File: src/rtl/sort_sched.sv
// sort_sched: shares one combinational 5-input sorting core between two
// requesters (A and B). Round-robin arbitration, registered core operands,
// a programmable settle window before the ranks are captured, and a
// valid/ready response channel tagged with the winning requester.
//
// Optional build macro SORT_SCHED_RANK_CHECK_EN: when defined, resp_err
// flags captured ranks that are not a permutation of 0..4. When undefined,
// resp_err is constant 0.
module sort_sched #(
    parameter int W             = 6,
    parameter int SETTLE_CYCLES = 2
) (
    input  logic           clk,
    input  logic           rst,
    input  logic           req_valid_a,
    input  logic [5*W-1:0] req_data_a,
    output logic           req_ready_a,
    input  logic           req_valid_b,
    input  logic [5*W-1:0] req_data_b,
    output logic           req_ready_b,
    output logic [W-1:0]   core_i0,
    output logic [W-1:0]   core_i1,
    output logic [W-1:0]   core_i2,
    output logic [W-1:0]   core_i3,
    output logic [W-1:0]   core_i4,
    input  logic [W-1:0]   core_rank0,
    input  logic [W-1:0]   core_rank1,
    input  logic [W-1:0]   core_rank2,
    input  logic [W-1:0]   core_rank3,
    input  logic [W-1:0]   core_rank4,
    output logic           resp_valid,
    input  logic           resp_ready,
    output logic           resp_id,
    output logic [5*W-1:0] resp_rank,
    output logic           resp_err,
    output logic           busy,
    output logic [15:0]    job_cnt
);

    typedef enum logic [1:0] {
        IDLE   = 2'd0,
        SETTLE = 2'd1,
        RESP   = 2'd2
    } state_t;

    state_t         state_reg;
    logic [3:0]     cnt_reg;
    logic           last_grant_reg;   // 1 = B was served last
    logic [W-1:0]   core_in_reg [5];
    logic [5*W-1:0] rank_reg;
    logic           resp_id_reg;
    logic           resp_err_reg;
    logic           resp_valid_reg;
    logic [15:0]    job_cnt_reg;

    logic           grant_b;
    logic           accept;
    logic [5*W-1:0] grant_data;
    logic [5*W-1:0] rank_bus;
    logic           rank_bad;

    assign rank_bus = {core_rank4, core_rank3, core_rank2, core_rank1, core_rank0};

    // Round-robin grant: a lone requester wins; on a tie, whoever was not served last.
    always_comb begin
        grant_b     = req_valid_b && (!req_valid_a || !last_grant_reg);
        req_ready_a = !rst && (state_reg == IDLE) && req_valid_a && !grant_b;
        req_ready_b = !rst && (state_reg == IDLE) && grant_b;
        accept      = req_ready_a || req_ready_b;
        grant_data  = grant_b ? req_data_b : req_data_a;
    end

`ifdef SORT_SCHED_RANK_CHECK_EN
    // Ranks form a permutation of 0..4 when all are in range and every value 0..4 appears.
    logic [4:0] in_range;
    logic [4:0] present;
    logic [4:0] match [5];

    for (genvar gi = 0; gi < 5; gi++) begin : g_rank_chk
        assign in_range[gi] = (int'(rank_bus[gi*W +: W]) < 5);
        for (genvar gj = 0; gj < 5; gj++) begin : g_match
            assign match[gi][gj] = (int'(rank_bus[gj*W +: W]) == gi);
        end
        assign present[gi] = |match[gi];
    end

    assign rank_bad = !((&in_range) && (&present));
`else
    assign rank_bad = 1'b0;
`endif

    // Controller: accept -> settle window -> hold response until handshake.
    always_ff @(posedge clk) begin
        if (rst) begin
            state_reg      <= IDLE;
            cnt_reg        <= '0;
            last_grant_reg <= 1'b1;
            for (int k = 0; k < 5; k++) begin
                core_in_reg[k] <= '0;
            end
            rank_reg       <= '0;
            resp_id_reg    <= 1'b0;
            resp_err_reg   <= 1'b0;
            resp_valid_reg <= 1'b0;
            job_cnt_reg    <= '0;
        end else begin
            case (state_reg)
                IDLE: begin
                    if (accept) begin
                        for (int k = 0; k < 5; k++) begin
                            core_in_reg[k] <= grant_data[k*W +: W];
                        end
                        resp_id_reg    <= grant_b;
                        last_grant_reg <= grant_b;
                        cnt_reg        <= 4'(SETTLE_CYCLES);
                        state_reg      <= SETTLE;
                    end
                end
                SETTLE: begin
                    // The edge that would take the counter to zero is the capture edge.
                    if (cnt_reg == 4'd1) begin
                        rank_reg       <= rank_bus;
                        resp_err_reg   <= rank_bad;
                        resp_valid_reg <= 1'b1;
                        state_reg      <= RESP;
                    end else begin
                        cnt_reg <= cnt_reg - 4'd1;
                    end
                end
                RESP: begin
                    if (resp_ready) begin
                        resp_valid_reg <= 1'b0;
                        job_cnt_reg    <= job_cnt_reg + 16'd1;
                        state_reg      <= IDLE;
                    end
                end
                default: state_reg <= IDLE;
            endcase
        end
    end

    assign core_i0    = core_in_reg[0];
    assign core_i1    = core_in_reg[1];
    assign core_i2    = core_in_reg[2];
    assign core_i3    = core_in_reg[3];
    assign core_i4    = core_in_reg[4];
    assign resp_valid = resp_valid_reg;
    assign resp_id    = resp_id_reg;
    assign resp_rank  = rank_reg;
    assign resp_err   = resp_err_reg;
    assign busy       = (state_reg != IDLE);
    assign job_cnt    = job_cnt_reg;

endmodule

File: config.mk
export PLATFORM = ihp-sg13g2
export DESIGN_NAME = sort_sched
export DESIGN_NICKNAME = d
export VERILOG_FILES = /design/src/rtl/sort_sched.sv
export SDC_FILE = /design/constraint.sdc
export NUM_CORES = 1
export LEC_CHECK = 0
export ABC_AREA = 1
export BUFFER_PORTS_ARGS = -buffer_cell sg13g2_buf_2
export CORE_MARGIN = 24
export CORE_UTILIZATION = 50
export CTS_BUF_LIST = sg13g2_buf_2
export DETAILED_ROUTE_END_ITERATION = 12
export GPL_TIMING_DRIVEN = 0
export PLACE_DENSITY_LB_ADDON = 0.25
export SLEW_MARGIN = 15
export SYNTH_ARGS = -nofsm -noshare
export SYNTH_HDL_FRONTEND = slang
export SYNTH_SLANG_ARGS = --single-unit
export TNS_END_PERCENT = 20
File: constraint.sdc
create_clock -name clk -period 1.9 [get_ports clk]
set_input_delay 0.38 -clock clk [delete_from_list [all_inputs] [get_ports clk]]
set_output_delay 0.38 -clock clk [all_outputs]
set_load 0.01 [all_outputs]
==> metrics.yaml, run 1 <==
sta:
  fin_setup_tns_ns: 0
  hold_viol_final: 0
  timing.final.crit_share: 0.875
  relSlewSlack: 0.901
  clock.fmax_ghz: 0.601
  rsz0062_at_grt: "no"
  skew_ns: 0.00999
  min_period_ns: 1.66
  drv_fanout: 1
  setup_viol: 0
  maxSlewViolCount: 0
  tightestPinTransition_ns: 0.247
die:
  num_io_pins: 177
  nWellTaps: 0
  die_h_um: 167
  coreArea_mm2: 0.0134
  die_w_um: 167
  dieArea_mm2: 0.0278
  start_util: 0.526
  rows: 30
cts:
  ctsRootBufferMaster: "buf_2"
  cts_sinks: 85
  cts_buffer_depth: 2
  cts_tree: "built"
  clk_pin_slew_ns: 0.07
  holdBufCountCts: 0
  worstSkewPairLatency_ns: 0.33
  htree_levels: 4
  numCtsBuffers: 17
routing:
  avgViaCountPerCell: 5.05
  drt_iter0_markers: 150
  vias: 3779
  wl_per_cell_um: 24.0
  antenna_left: 0
  routed_wl_um: 18000
  drc_errors: 0
  first_pass_iters: 4
synthesis:
  synth.top_cell.area_share: 0.589
  syn_avg_cell_area_um2: 16.3
  yosys-top-cells-count: "92 x o21ai_1, 85 x dfrbpq_1, 49 x inv_1, 36 x nand3_1, 35 x a21oi_1"
  ys.flop_type: "dfrbpq_1"
  yosysTopAreaCell: "dfrbpq_1"
  synth_most_common_cell: "o21ai_1"
  synthTopCellsByArea: "dfrbpq_1 59%, o21ai_1 12%, nand3_1 4.6%"
  syn_area_mm2: 0.00707
  ys_ff_latch: 85
  synth_seq_area_share: 0.589
  synthCells: 434
  ys_types: 23
  yosysWarnings: 1
place:
  dp_hpwl_um: 15100
  io_buffers: 174
  gp_congestion: 0.589
  dpl-instance-area_mm2: 0.00945
power_and_ir_drop:
  ir_drop_mv: 7.59
  total_power_mw: 3.64
  power.leakage_nw: 286
  power.density_mw_per_mm2: 376
finish:
  fillers: 662
  layout-drive-gt1-share: 0.266
  nets: 835
  diodes: 0
  syn2layout_area_growth_pct: 37.0
  post-route-util: 0.720
  multi_input_comb_area_mm2: 0.00238
  regArea_mm2: 0.00416
  final_area_mm2: 0.00968
critical_path:
  cp_max_fo: 8
  start_kind: "flop"
  end_kind: "output port"
  crit_required_ns: 1.52
  critical-path-slowest-cell: "dfrbpq_1"
  crit_buf_inv: 4
  worstPathArrival_ns: 1.28
  path_cells: "nand2_1, nand2_1, buf_2, buf_1, buf_1, nor2b_1, buf_2"
  critPathTopFamily: "buffers and inverters"
  cp_slowest_stage_delay_ns: 0.20
  crit_type: "flop to output port"
hold_path:
  worstHoldPathType: "input port to flop"
grt:
  grt_start_max_net_pins: 17
  grt_pass1_vias: 3941
  grt_pass1_wl_um: 27000
  grt_usage: 0.0864
  grt_overflow: 0
  antenna_found_initial: 0
job:
  drv_cap: 0
run_status:
  status: "finished with violations"
  violations: "fanout limit"
## worst register-to-register path, stage delays in order (launching register included)
cell and delay, ns:
dfrbpq_1 0.22, inv_4 0.03, nand3_1 0.16, nor2_2 0.13, nand4_1 0.21, nor3_2 0.18
nand4_1 0.19, nor3_2 0.19, and2_1 0.14, nor2_1 0.04, nor2_2 0.04
## power breakdown
group / switching, mW / internal, mW / total, mW
logic: 0.256 / 0.197 / 0.453
clock network: 0.388 / 0.192 / 0.580
registers: 0.0459 / 2.56 / 2.61
total: 0.690 / 2.95 / 3.64
## metrics by stage
| step | hold slack (ns) | std cells | worst slack [ns] |
|---|---|---|---|
| 2_1_floorplan | 0.289 | 518 | 0.329 |
| 3_5_place_dp | 0.278 | 719 | -0.0129 |
| 5_1_grt | 0.148 | 749 | 0.0107 |
| 6_report | 0.215 | 749 | 0.237 |
| 3_3_place_gp | 0.274 | 692 | 0.0756 |
| 4_1_cts | 0.193 | 747 | 0.136 |
## layer usage
layer	up-vias	part of all wire	GRT usage	wire [µm]
Metal5	-	0.00083	0	15
Metal2	1665	0.51	0.206	9170
Metal1	2041	-	-	-
Metal4	4	0.029	0.00477	514
Metal3	69	0.46	0.142	8290
## worst paths after layout
path / start / to / slack, ns / cells after the start
worst min-delay path: rst / job_cnt[0] / 0.22 / 2
worst min register to register: resp_rank[4] / resp_rank[4] / 0.29 / 2
worst max-delay path: last_grant_reg / req_ready_a / 0.24 / 7
worst max register to register: state_reg[0] / job_cnt[14] / 0.25 / 10
## cells by family after synthesis
kind of cell / synth area share
and+or+nand+nor: 0.172
AOI/OAI and AO/OA: 0.163
DFF: 0.589
buffers and inverters: 0.0711
other: 0.00205
xor gates and xnor gates: 0.00205
## final cells by class
class | instances | area share
clock inverters | 11 | 0.00619
plain buffers | 31 | 0.0234
tie cells | 86 | 0.0645
flip-flops and latches | 85 | 0.430
inverters | 50 | 0.0287
clock buffers | 17 | 0.0159
multi-input cells | 266 | 0.246
repair buffers | 203 | 0.185
## repair_timing
action,4_1_cts,5_1_grt
endpoints found under the setup margin,0,3
gates resized for setup,0,1
setup buffers,0,1
## placed cells by master (no fill, tap or decap), drive strengths merged
cell type,netlist,routed
a21oi,35,35
and2,2,2
buf,31,251
dfrbpq,85,85
inv,50,61
nand2,16,16
nand2b,31,31
nand3,36,36
nand3b,1,1
nand4,2,2
nor2,25,25
nor2b,6,6
nor3,18,18
nor4,1,1
o21ai,92,92
tiehi,1,85
tielo,1,1
xnor2,1,1
Note: power is estimated with default switching activity, not from simulation.
==> run 2, diff against run 1 <==
--- a/config.mk
+++ b/config.mk
@@ -7,6 +7,5 @@
 export LEC_CHECK = 0
-export ABC_AREA = 1
 export BUFFER_PORTS_ARGS = -buffer_cell sg13g2_buf_2
 export CORE_MARGIN = 24
-export CORE_UTILIZATION = 50
+export CORE_UTILIZATION = 51
 export CTS_BUF_LIST = sg13g2_buf_2
--- a/constraint.sdc
+++ b/constraint.sdc
@@ -3,2 +3,2 @@
 set_output_delay 0.38 -clock clk [all_outputs]
-set_load 0.01 [all_outputs]
+set_load 0.005 [all_outputs]
==> run 2 against run 1 <==
  * The run still ends with fanout limit unresolved
  * Synthesized cell count fell by 7.4%
  * Register-to-register slack better by 0.24 ns
  * Worst setup slack improved by 0.029 ns
  * Sequential share of layout area decreased by 1.8 points
  * Utilization is 0.95 points lower
  * Die area rose by 3.2%
  * Clock power up 2%
  * Cell count down 5.1%
  * Sequential power is 2% lower
  * Power decreased by 2.3%
  * Final area grew 4.4%
  * Critical path depth down 2
  * Largest cell class unchanged
  * Highest routed layer is now Metal4
==> metrics.yaml, run 2 <==
synthesis:
  yosysTopAreaCell: "dfrbpq_1"
  synthTopCellsByArea: "dfrbpq_1 55%, mux2_1 15%, nand2_1 6.6%"
  yosysWarnings: 1  # unchanged
  syn_area_mm2: 0.00754  # +6.7%
  ys_ff_latch: 85  # unchanged
  ys.flop_type: "dfrbpq_1"
  ys_types: 29  # +26%
  yosys-top-cells-count: "85 x dfrbpq_1, 69 x nand2_1, 64 x mux2_1, 40 x a21oi_1, 37 x nor2b_1"
  synthCells: 402  # -7.4%
  synth_seq_area_share: 0.553  # -0.0368
  syn_avg_cell_area_um2: 18.7  # +15%
  synth_most_common_cell: "dfrbpq_1"
  synth.top_cell.area_share: 0.553  # -0.0368
finish:
  regArea_mm2: 0.00416  # unchanged
  fillers: 703  # +6.2%
  post-route-util: 0.710  # -0.00953
  syn2layout_area_growth_pct: 34.2
  nets: 797  # -4.6%
  diodes: 0  # unchanged
  layout-drive-gt1-share: 0.280  # +0.0142
  final_area_mm2: 0.0101  # +4.4%
  fin_cells: 711  # -5.1%
  layout_common_cells: "193 x buf_2, 85 x dfrbpq_1, 85 x tiehi"
  layout_commonest_cell: "buf_2"
  multi_input_comb_area_mm2: 0.00312  # +31%
run_status:
  status: "finished with violations"
  violations: "fanout limit"
routing:
  first_pass_iters: 4  # unchanged
  vias: 3547  # -6.1%
  routed_wl_um: 17700  # -1.4%
  antenna_left: 0  # unchanged
  metal3_length_um: 7440  # -10%
  drt_iter0_markers: 182  # +21%
  drc_errors: 0  # unchanged
  top_layer: "Metal4"
  route.metal4.wl_um: 261  # -49%
  wl_per_cell_um: 25.0  # +3.9%
  wl_metal2_um: 10100  # +9.6%
  avgViaCountPerCell: 4.99  # -1.1%
cts:
  postCtsSetupBuffers: 0  # unchanged
  ctsRootBufferMaster: "buf_2"
  cts_buffer_depth: 2  # unchanged
  clk_pin_slew_ns: 0.07  # about the same
  numCtsBuffers: 17  # unchanged
  worstSkewPairLatency_ns: 0.33  # about the same
  cts_tree: "built"
  htree_levels: 4  # unchanged
  cts_sinks: 85  # unchanged
die:
  dieArea_mm2: 0.0287  # +3.2%
  die_h_um: 170  # +1.6%
  rows: 31  # +3.3%
  start_util: 0.530  # +0.00401
  die_w_um: 170  # +1.6%
  num_io_pins: 177  # unchanged
  coreArea_mm2: 0.0142  # +5.8%
  nWellTaps: 0  # unchanged
hold_path:
  whs_endpoint: "resp_rank[21]"
  whs_path_depth: 3  # +1
  holdCritStartpoint: "core_rank3[3]"
  worstHoldPathType: "input port to flop"
sta:
  rsz0062_at_grt: "no"
  maxSlewViolCount: 0  # unchanged
  fin_setup_tns_ns: 0  # unchanged
  clock.fmax_ghz: 0.612  # +1.8%
  setup_viol: 0  # unchanged
  min_period_ns: 1.63  # -0.0288 ns
  drv_fanout: 1  # unchanged
  tightestPinTransition_ns: 0.366  # +0.118 ns
  hold_viol_final: 0  # unchanged
  setup_slack_ns: 0.266  # +0.0288 ns
  relSlewSlack: 0.854  # -0.0472
  skew_ns: 0.0126  # +0.00263 ns
  timing.final.crit_share: 0.860  # -0.0152
critical_path:
  worstPathArrival_ns: 1.25  # -0.03 ns
  reg2reg_slack_ns: 0.49  # +0.24 ns
  r2r-start: "state_reg[0]"
  end_kind: "output port"
  cp_max_fo: 8  # unchanged
  start_kind: "flop"
  r2r_end: "core_in_reg[0][18]"
  crit_required_ns: 1.52  # about the same
  r2r_cells: 6  # -4
  crit_type: "flop to output port"
power_and_ir_drop:
  clockPowerShare: 0.167  # +0.008
  internal-power_mw: 2.95  # about the same
  combPwrFrac: 0.117  # -0.007
  ir_drop_mv: 6.18  # -19%
  power_frac_seq: 0.716  # about the same
  power.leakage_nw: 306  # +7.2%
  power.density_mw_per_mm2: 352  # -6.5%
  switching_share: 0.170  # -0.0192
  p_sw_mw: 0.606  # -12%
place:
  dp_hpwl_um: 15000  # -0.66%
  place_ws_ns: 0.142  # +0.155 ns
  dpl-instance-area_mm2: 0.00988  # +4.6%
  gp_congestion: 0.569  # -3.3%
  io_buffers: 174  # unchanged
  placedCellCount: 682  # -5.1%
job:
  drv_cap: 0  # unchanged
grt:
  antenna_found_initial: 0  # unchanged
  grt_overflow: 0  # unchanged
  grt_pass1_wl_um: 26500  # -1.9%
  grt_usage: 0.0832  # -0.00318
  grt_pass1_vias: 3712  # -5.8%
  grt_start_max_net_pins: 17  # unchanged
## run 2: cell count changes after synthesis, sizes merged, moves of 10 or more
cell	before	now
nand2	16	69
nand2b	31	4
nor3	18	8
mux2	0	64
nand3	36	5
nor2b	6	37
o21ai	92	4
inv	50	5
## run 2: cells by family after synthesis
logic type             Yosys count  share of synthesized area
multiplexers                    64                      0.154
flip-flops                      85                      0.553
XOR/XNOR                        12                     0.0231
AND/OR/NAND/NOR                163                      0.182
buffers and inverters           31                     0.0320
AO/OA/AOI/OAI                   45                     0.0544
other                            2                    0.00193
## run 2: per-stage QoR
step | hold WS (ns) | power (mW)
finish | 0.210 | 3.56
global route | 0.142 | 3.69
CTS | 0.187 | 3.57
detailed placement | 0.289 | 3.01
global placement | 0.285 | 2.99
floorplan | 0.272 | 2.82
## run 2: power groups by stage
stage               logic (mW)  registers, mW  clock network [mW]
CTS                      0.418           2.54               0.612
global placement         0.397           2.59                   0
floorplan                0.228           2.59                   0
detailed placement       0.416           2.60                   0
global route             0.456           2.54               0.692
finish                   0.418           2.55               0.592
## run 2: worst max path at each step
stage	startpoint	to	slack, ns	cells past startpoint
finish	last_grant_reg	req_ready_a	0.27	5
global route	last_grant_reg	req_ready_a	0.1	5
detailed placement	rst	core_in_reg[0][22]	0.14	8
CTS	last_grant_reg	req_ready_a	0.10	5
global placement	req_valid_b	req_ready_b	0.28	6
floorplan	req_valid_b	req_ready_b	0.57	4
## run 2: critical path, stage by stage (launching register included)
cell	delay, ns
dfrbpq_1	0.22
a21oi_2	0.17
buf_1	0.15
buf_1	0.22
nor2_1	0.09
buf_2	0.09
## run 2: final cells by class
| type | count | share of cell area |
|---|---|---|
| Timing Repair Buffer | 197 | 0.173 |
| Buffer | 26 | 0.0212 |
| Clock inverter | 11 | 0.00592 |
| Multi-Input combinational cell | 284 | 0.309 |
| Clock buffer | 17 | 0.0153 |
| Inverter | 5 | 0.00269 |
| Tie cell | 86 | 0.0617 |
| Sequential cell | 85 | 0.412 |
## run 2: repair_timing
item | in CTS | in global routing
hold buffers | 0 | 0
setup endpoints to repair | 0 | 1
resized for setup | 0 | 1
## run 2: layer usage
layer   track usage  up-vias
Metal1            -     1935
Metal2        0.218     1564
Metal3        0.125       48
Metal4            0        0
Metal5            0        -
==> run 3, diff against run 2 <==
Settings changed: PLACE_DENSITY set to 0.89, PLACE_DENSITY_LB_ADDON 0.25 to not set.
==> run 3 against run 2 <==
  * The flow still finishes with violations (fanout limit)
  * Die area unchanged
  * Critical path depth unchanged
  * Worst hold slack worse by 0.00084 ns
  * First-iteration DRC count up 46%
  * Sequential share of layout area unchanged
  * Clock skew up 0.0022 ns
  * Wire length up 6.7%
  * Global-route usage up 0.45 points
  * Fmax down 0.28%
  * Non-clock buffer count unchanged
  * Largest cell class unchanged
  * Highest routed layer is now Metal5
==> metrics.yaml, run 3 (synthesis gave the netlist of run 2 again) <==
routing:
  routed_wl_um: 18900  # +6.7%
  drt_iter0_markers: 266  # +46%
  drc_errors: 0  # unchanged
  antenna_left: 0  # unchanged
  wl_per_cell_um: 26.6  # +6.7%
  vias: 3659  # +3.2%
  avgViaCountPerCell: 5.15  # +3.2%
  first_pass_iters: 4  # unchanged
cts:
  cts_buffer_depth: 2  # unchanged
  numCtsBuffers: 17  # unchanged
  cts_tree: "built"
  htree_levels: 4  # unchanged
  cts_sinks: 85  # unchanged
  post_cts_resized: 0  # unchanged
  postCtsSetupBuffers: 0  # unchanged
  ctsRootBufferMaster: "buf_2"
  holdBufCountCts: 0  # unchanged
  worstSkewPairLatency_ns: 0.34  # about the same
  clk_pin_slew_ns: 0.08  # about the same
grt:
  grt_pass1_vias: 3844  # +3.6%
  grt_pass1_wl_um: 27800  # +5.0%
  grt_start_max_net_pins: 17  # unchanged
  antenna_found_initial: 0  # unchanged
  grt_overflow: 0  # unchanged
  grt_usage: 0.0877  # +0.00453
critical_path:
  reg2reg_slack_ns: 0.47  # -0.02 ns
  r2r-start: "state_reg[0]"
  crit_cells: 5  # unchanged
  end_kind: "output port"
  worstPathArrival_ns: 1.26  # about the same
  r2r_cells: 6  # unchanged
  cp_slowest_stage_delay_ns: 0.24  # +0.02 ns
  r2r_end: "core_in_reg[0][4]"
  crit_end: "req_ready_a"
  crit_buf_inv: 3  # unchanged
  startpoint: "last_grant_reg"
  crit_required_ns: 1.52  # about the same
  path_cells: "a21oi_2, buf_1, buf_1, nor2_1, buf_2"
  start_kind: "flop"
  critical-path-slowest-cell: "buf_1"
  crit_type: "flop to output port"
  critPathTopFamily: "buffers and inverters"
  cp_max_fo: 8  # unchanged
  crit_top_cell: "buf_1"
finish:
  fin_cells: 711  # unchanged
  layout-drive-gt1-share: 0.280  # unchanged
  layout_commonest_cell: "buf_2"
  nets: 797  # unchanged
  syn2layout_area_growth_pct: 34.2  # unchanged
  post-route-util: 0.710  # unchanged
  regArea_mm2: 0.00416  # unchanged
  fillers: 663  # -5.7%
  final_area_mm2: 0.0101  # unchanged
  diodes: 0  # unchanged
  layout_common_cells: "193 x buf_2, 85 x dfrbpq_1, 85 x tiehi"
  multi_input_comb_area_mm2: 0.00312  # unchanged
power_and_ir_drop:
  combPwrFrac: 0.120  # +0.003
  power_frac_seq: 0.715  # about the same
  ir_drop_mv: 9.35  # +51%
  p_sw_mw: 0.613  # +1.2%
  switching_share: 0.172  # +0.00172
  power.density_mw_per_mm2: 353  # +0.22%
  power.leakage_nw: 315  # +3.0%
  internal-power_mw: 2.95  # about the same
  clockPowerShare: 0.165  # -0.002
  total_power_mw: 3.56  # +0.22%
sta:
  setup_slack_ns: 0.261  # -0.00457 ns
  relSlewSlack: 0.852  # -0.00186
  drv_fanout: 1  # unchanged
  timing.final.crit_share: 0.863  # +0.00240
  setup_viol: 0  # unchanged
  fin_setup_tns_ns: 0  # unchanged
  whs_ns: 0.209  # -0.000842 ns
  rsz0062_at_grt: "no"
  clock.fmax_ghz: 0.610  # -0.28%
  skew_ns: 0.0148  # +0.00218 ns
  maxSlewViolCount: 0  # unchanged
  hold_viol_final: 0  # unchanged
  min_period_ns: 1.64  # +0.00457 ns
  tightestPinTransition_ns: 0.370  # +0.00466 ns
die:
  die_w_um: 170  # unchanged
  rows: 31  # unchanged
  dieArea_mm2: 0.0287  # unchanged
  coreArea_mm2: 0.0142  # unchanged
  num_io_pins: 177  # unchanged
  start_util: 0.530  # unchanged
  die_h_um: 170  # unchanged
  nWellTaps: 0  # unchanged
run_status:
  status: "finished with violations"
  violations: "fanout limit"
place:
  placedCellCount: 682  # unchanged
  dp_hpwl_um: 16000  # +6.7%
  io_buffers: 174  # unchanged
  dpl-instance-area_mm2: 0.00988  # unchanged
  gp_congestion: 0.557  # -2.1%
  place_ws_ns: 0.121  # -0.0208 ns
job:
  drv_cap: 0  # unchanged
hold_path:
  holdCritStartpoint: "core_rank1[1]"
  worstHoldPathType: "input port to flop"
-- run 3: layout make-up --
class | count | share of cell area
tie cells | 86 | 0.0617
inverters | 5 | 0.00269
plain buffers | 26 | 0.0212
clock buffers | 17 | 0.0153
repair buffers | 197 | 0.173
multi-input cells | 284 | 0.309
flip-flops and latches | 85 | 0.412
clock inverters | 11 | 0.00592
-- run 3: worst register-to-register path, delay by kind of cell, from the launching register on --
kind / cells / stage delay, ns
buffers and inverters: 3 / 0.46
AND/OR/NAND/NOR: 2 / 0.40
multiplexers: 1 / 0.22
flip-flops: 1 / 0.25
-- run 3: power by group through the flow --
stage               registers (mW)  clock network, mW  logic, mW
global placement              2.59                  0      0.397
finish                        2.55              0.590      0.427
CTS                           2.55              0.608      0.425
floorplan                     2.59                  0      0.228
global route                  2.55              0.677      0.467
detailed placement            2.60                  0      0.423
-- run 3: worst min path at each step --
stage	to	slack [ns]	cells after the start
floorplan	last_grant_reg	0.27	2
global placement	last_grant_reg	0.29	2
detailed placement	resp_valid	0.29	2
CTS	resp_rank[19]	0.19	3
global route	resp_rank[19]	0.15	3
finish	resp_rank[7]	0.21	3
-- run 3: layer usage --
layer / vias up / share of wire / track usage / routed length, µm
Metal1: 1937 / - / - / -
Metal2: 1622 / 0.59 / 0.246 / 11200
Metal3: 98 / 0.37 / 0.116 / 7060
Metal4: 2 / 0.035 / 0.00344 / 662
Metal5: - / 0.00021 / 0 / 4
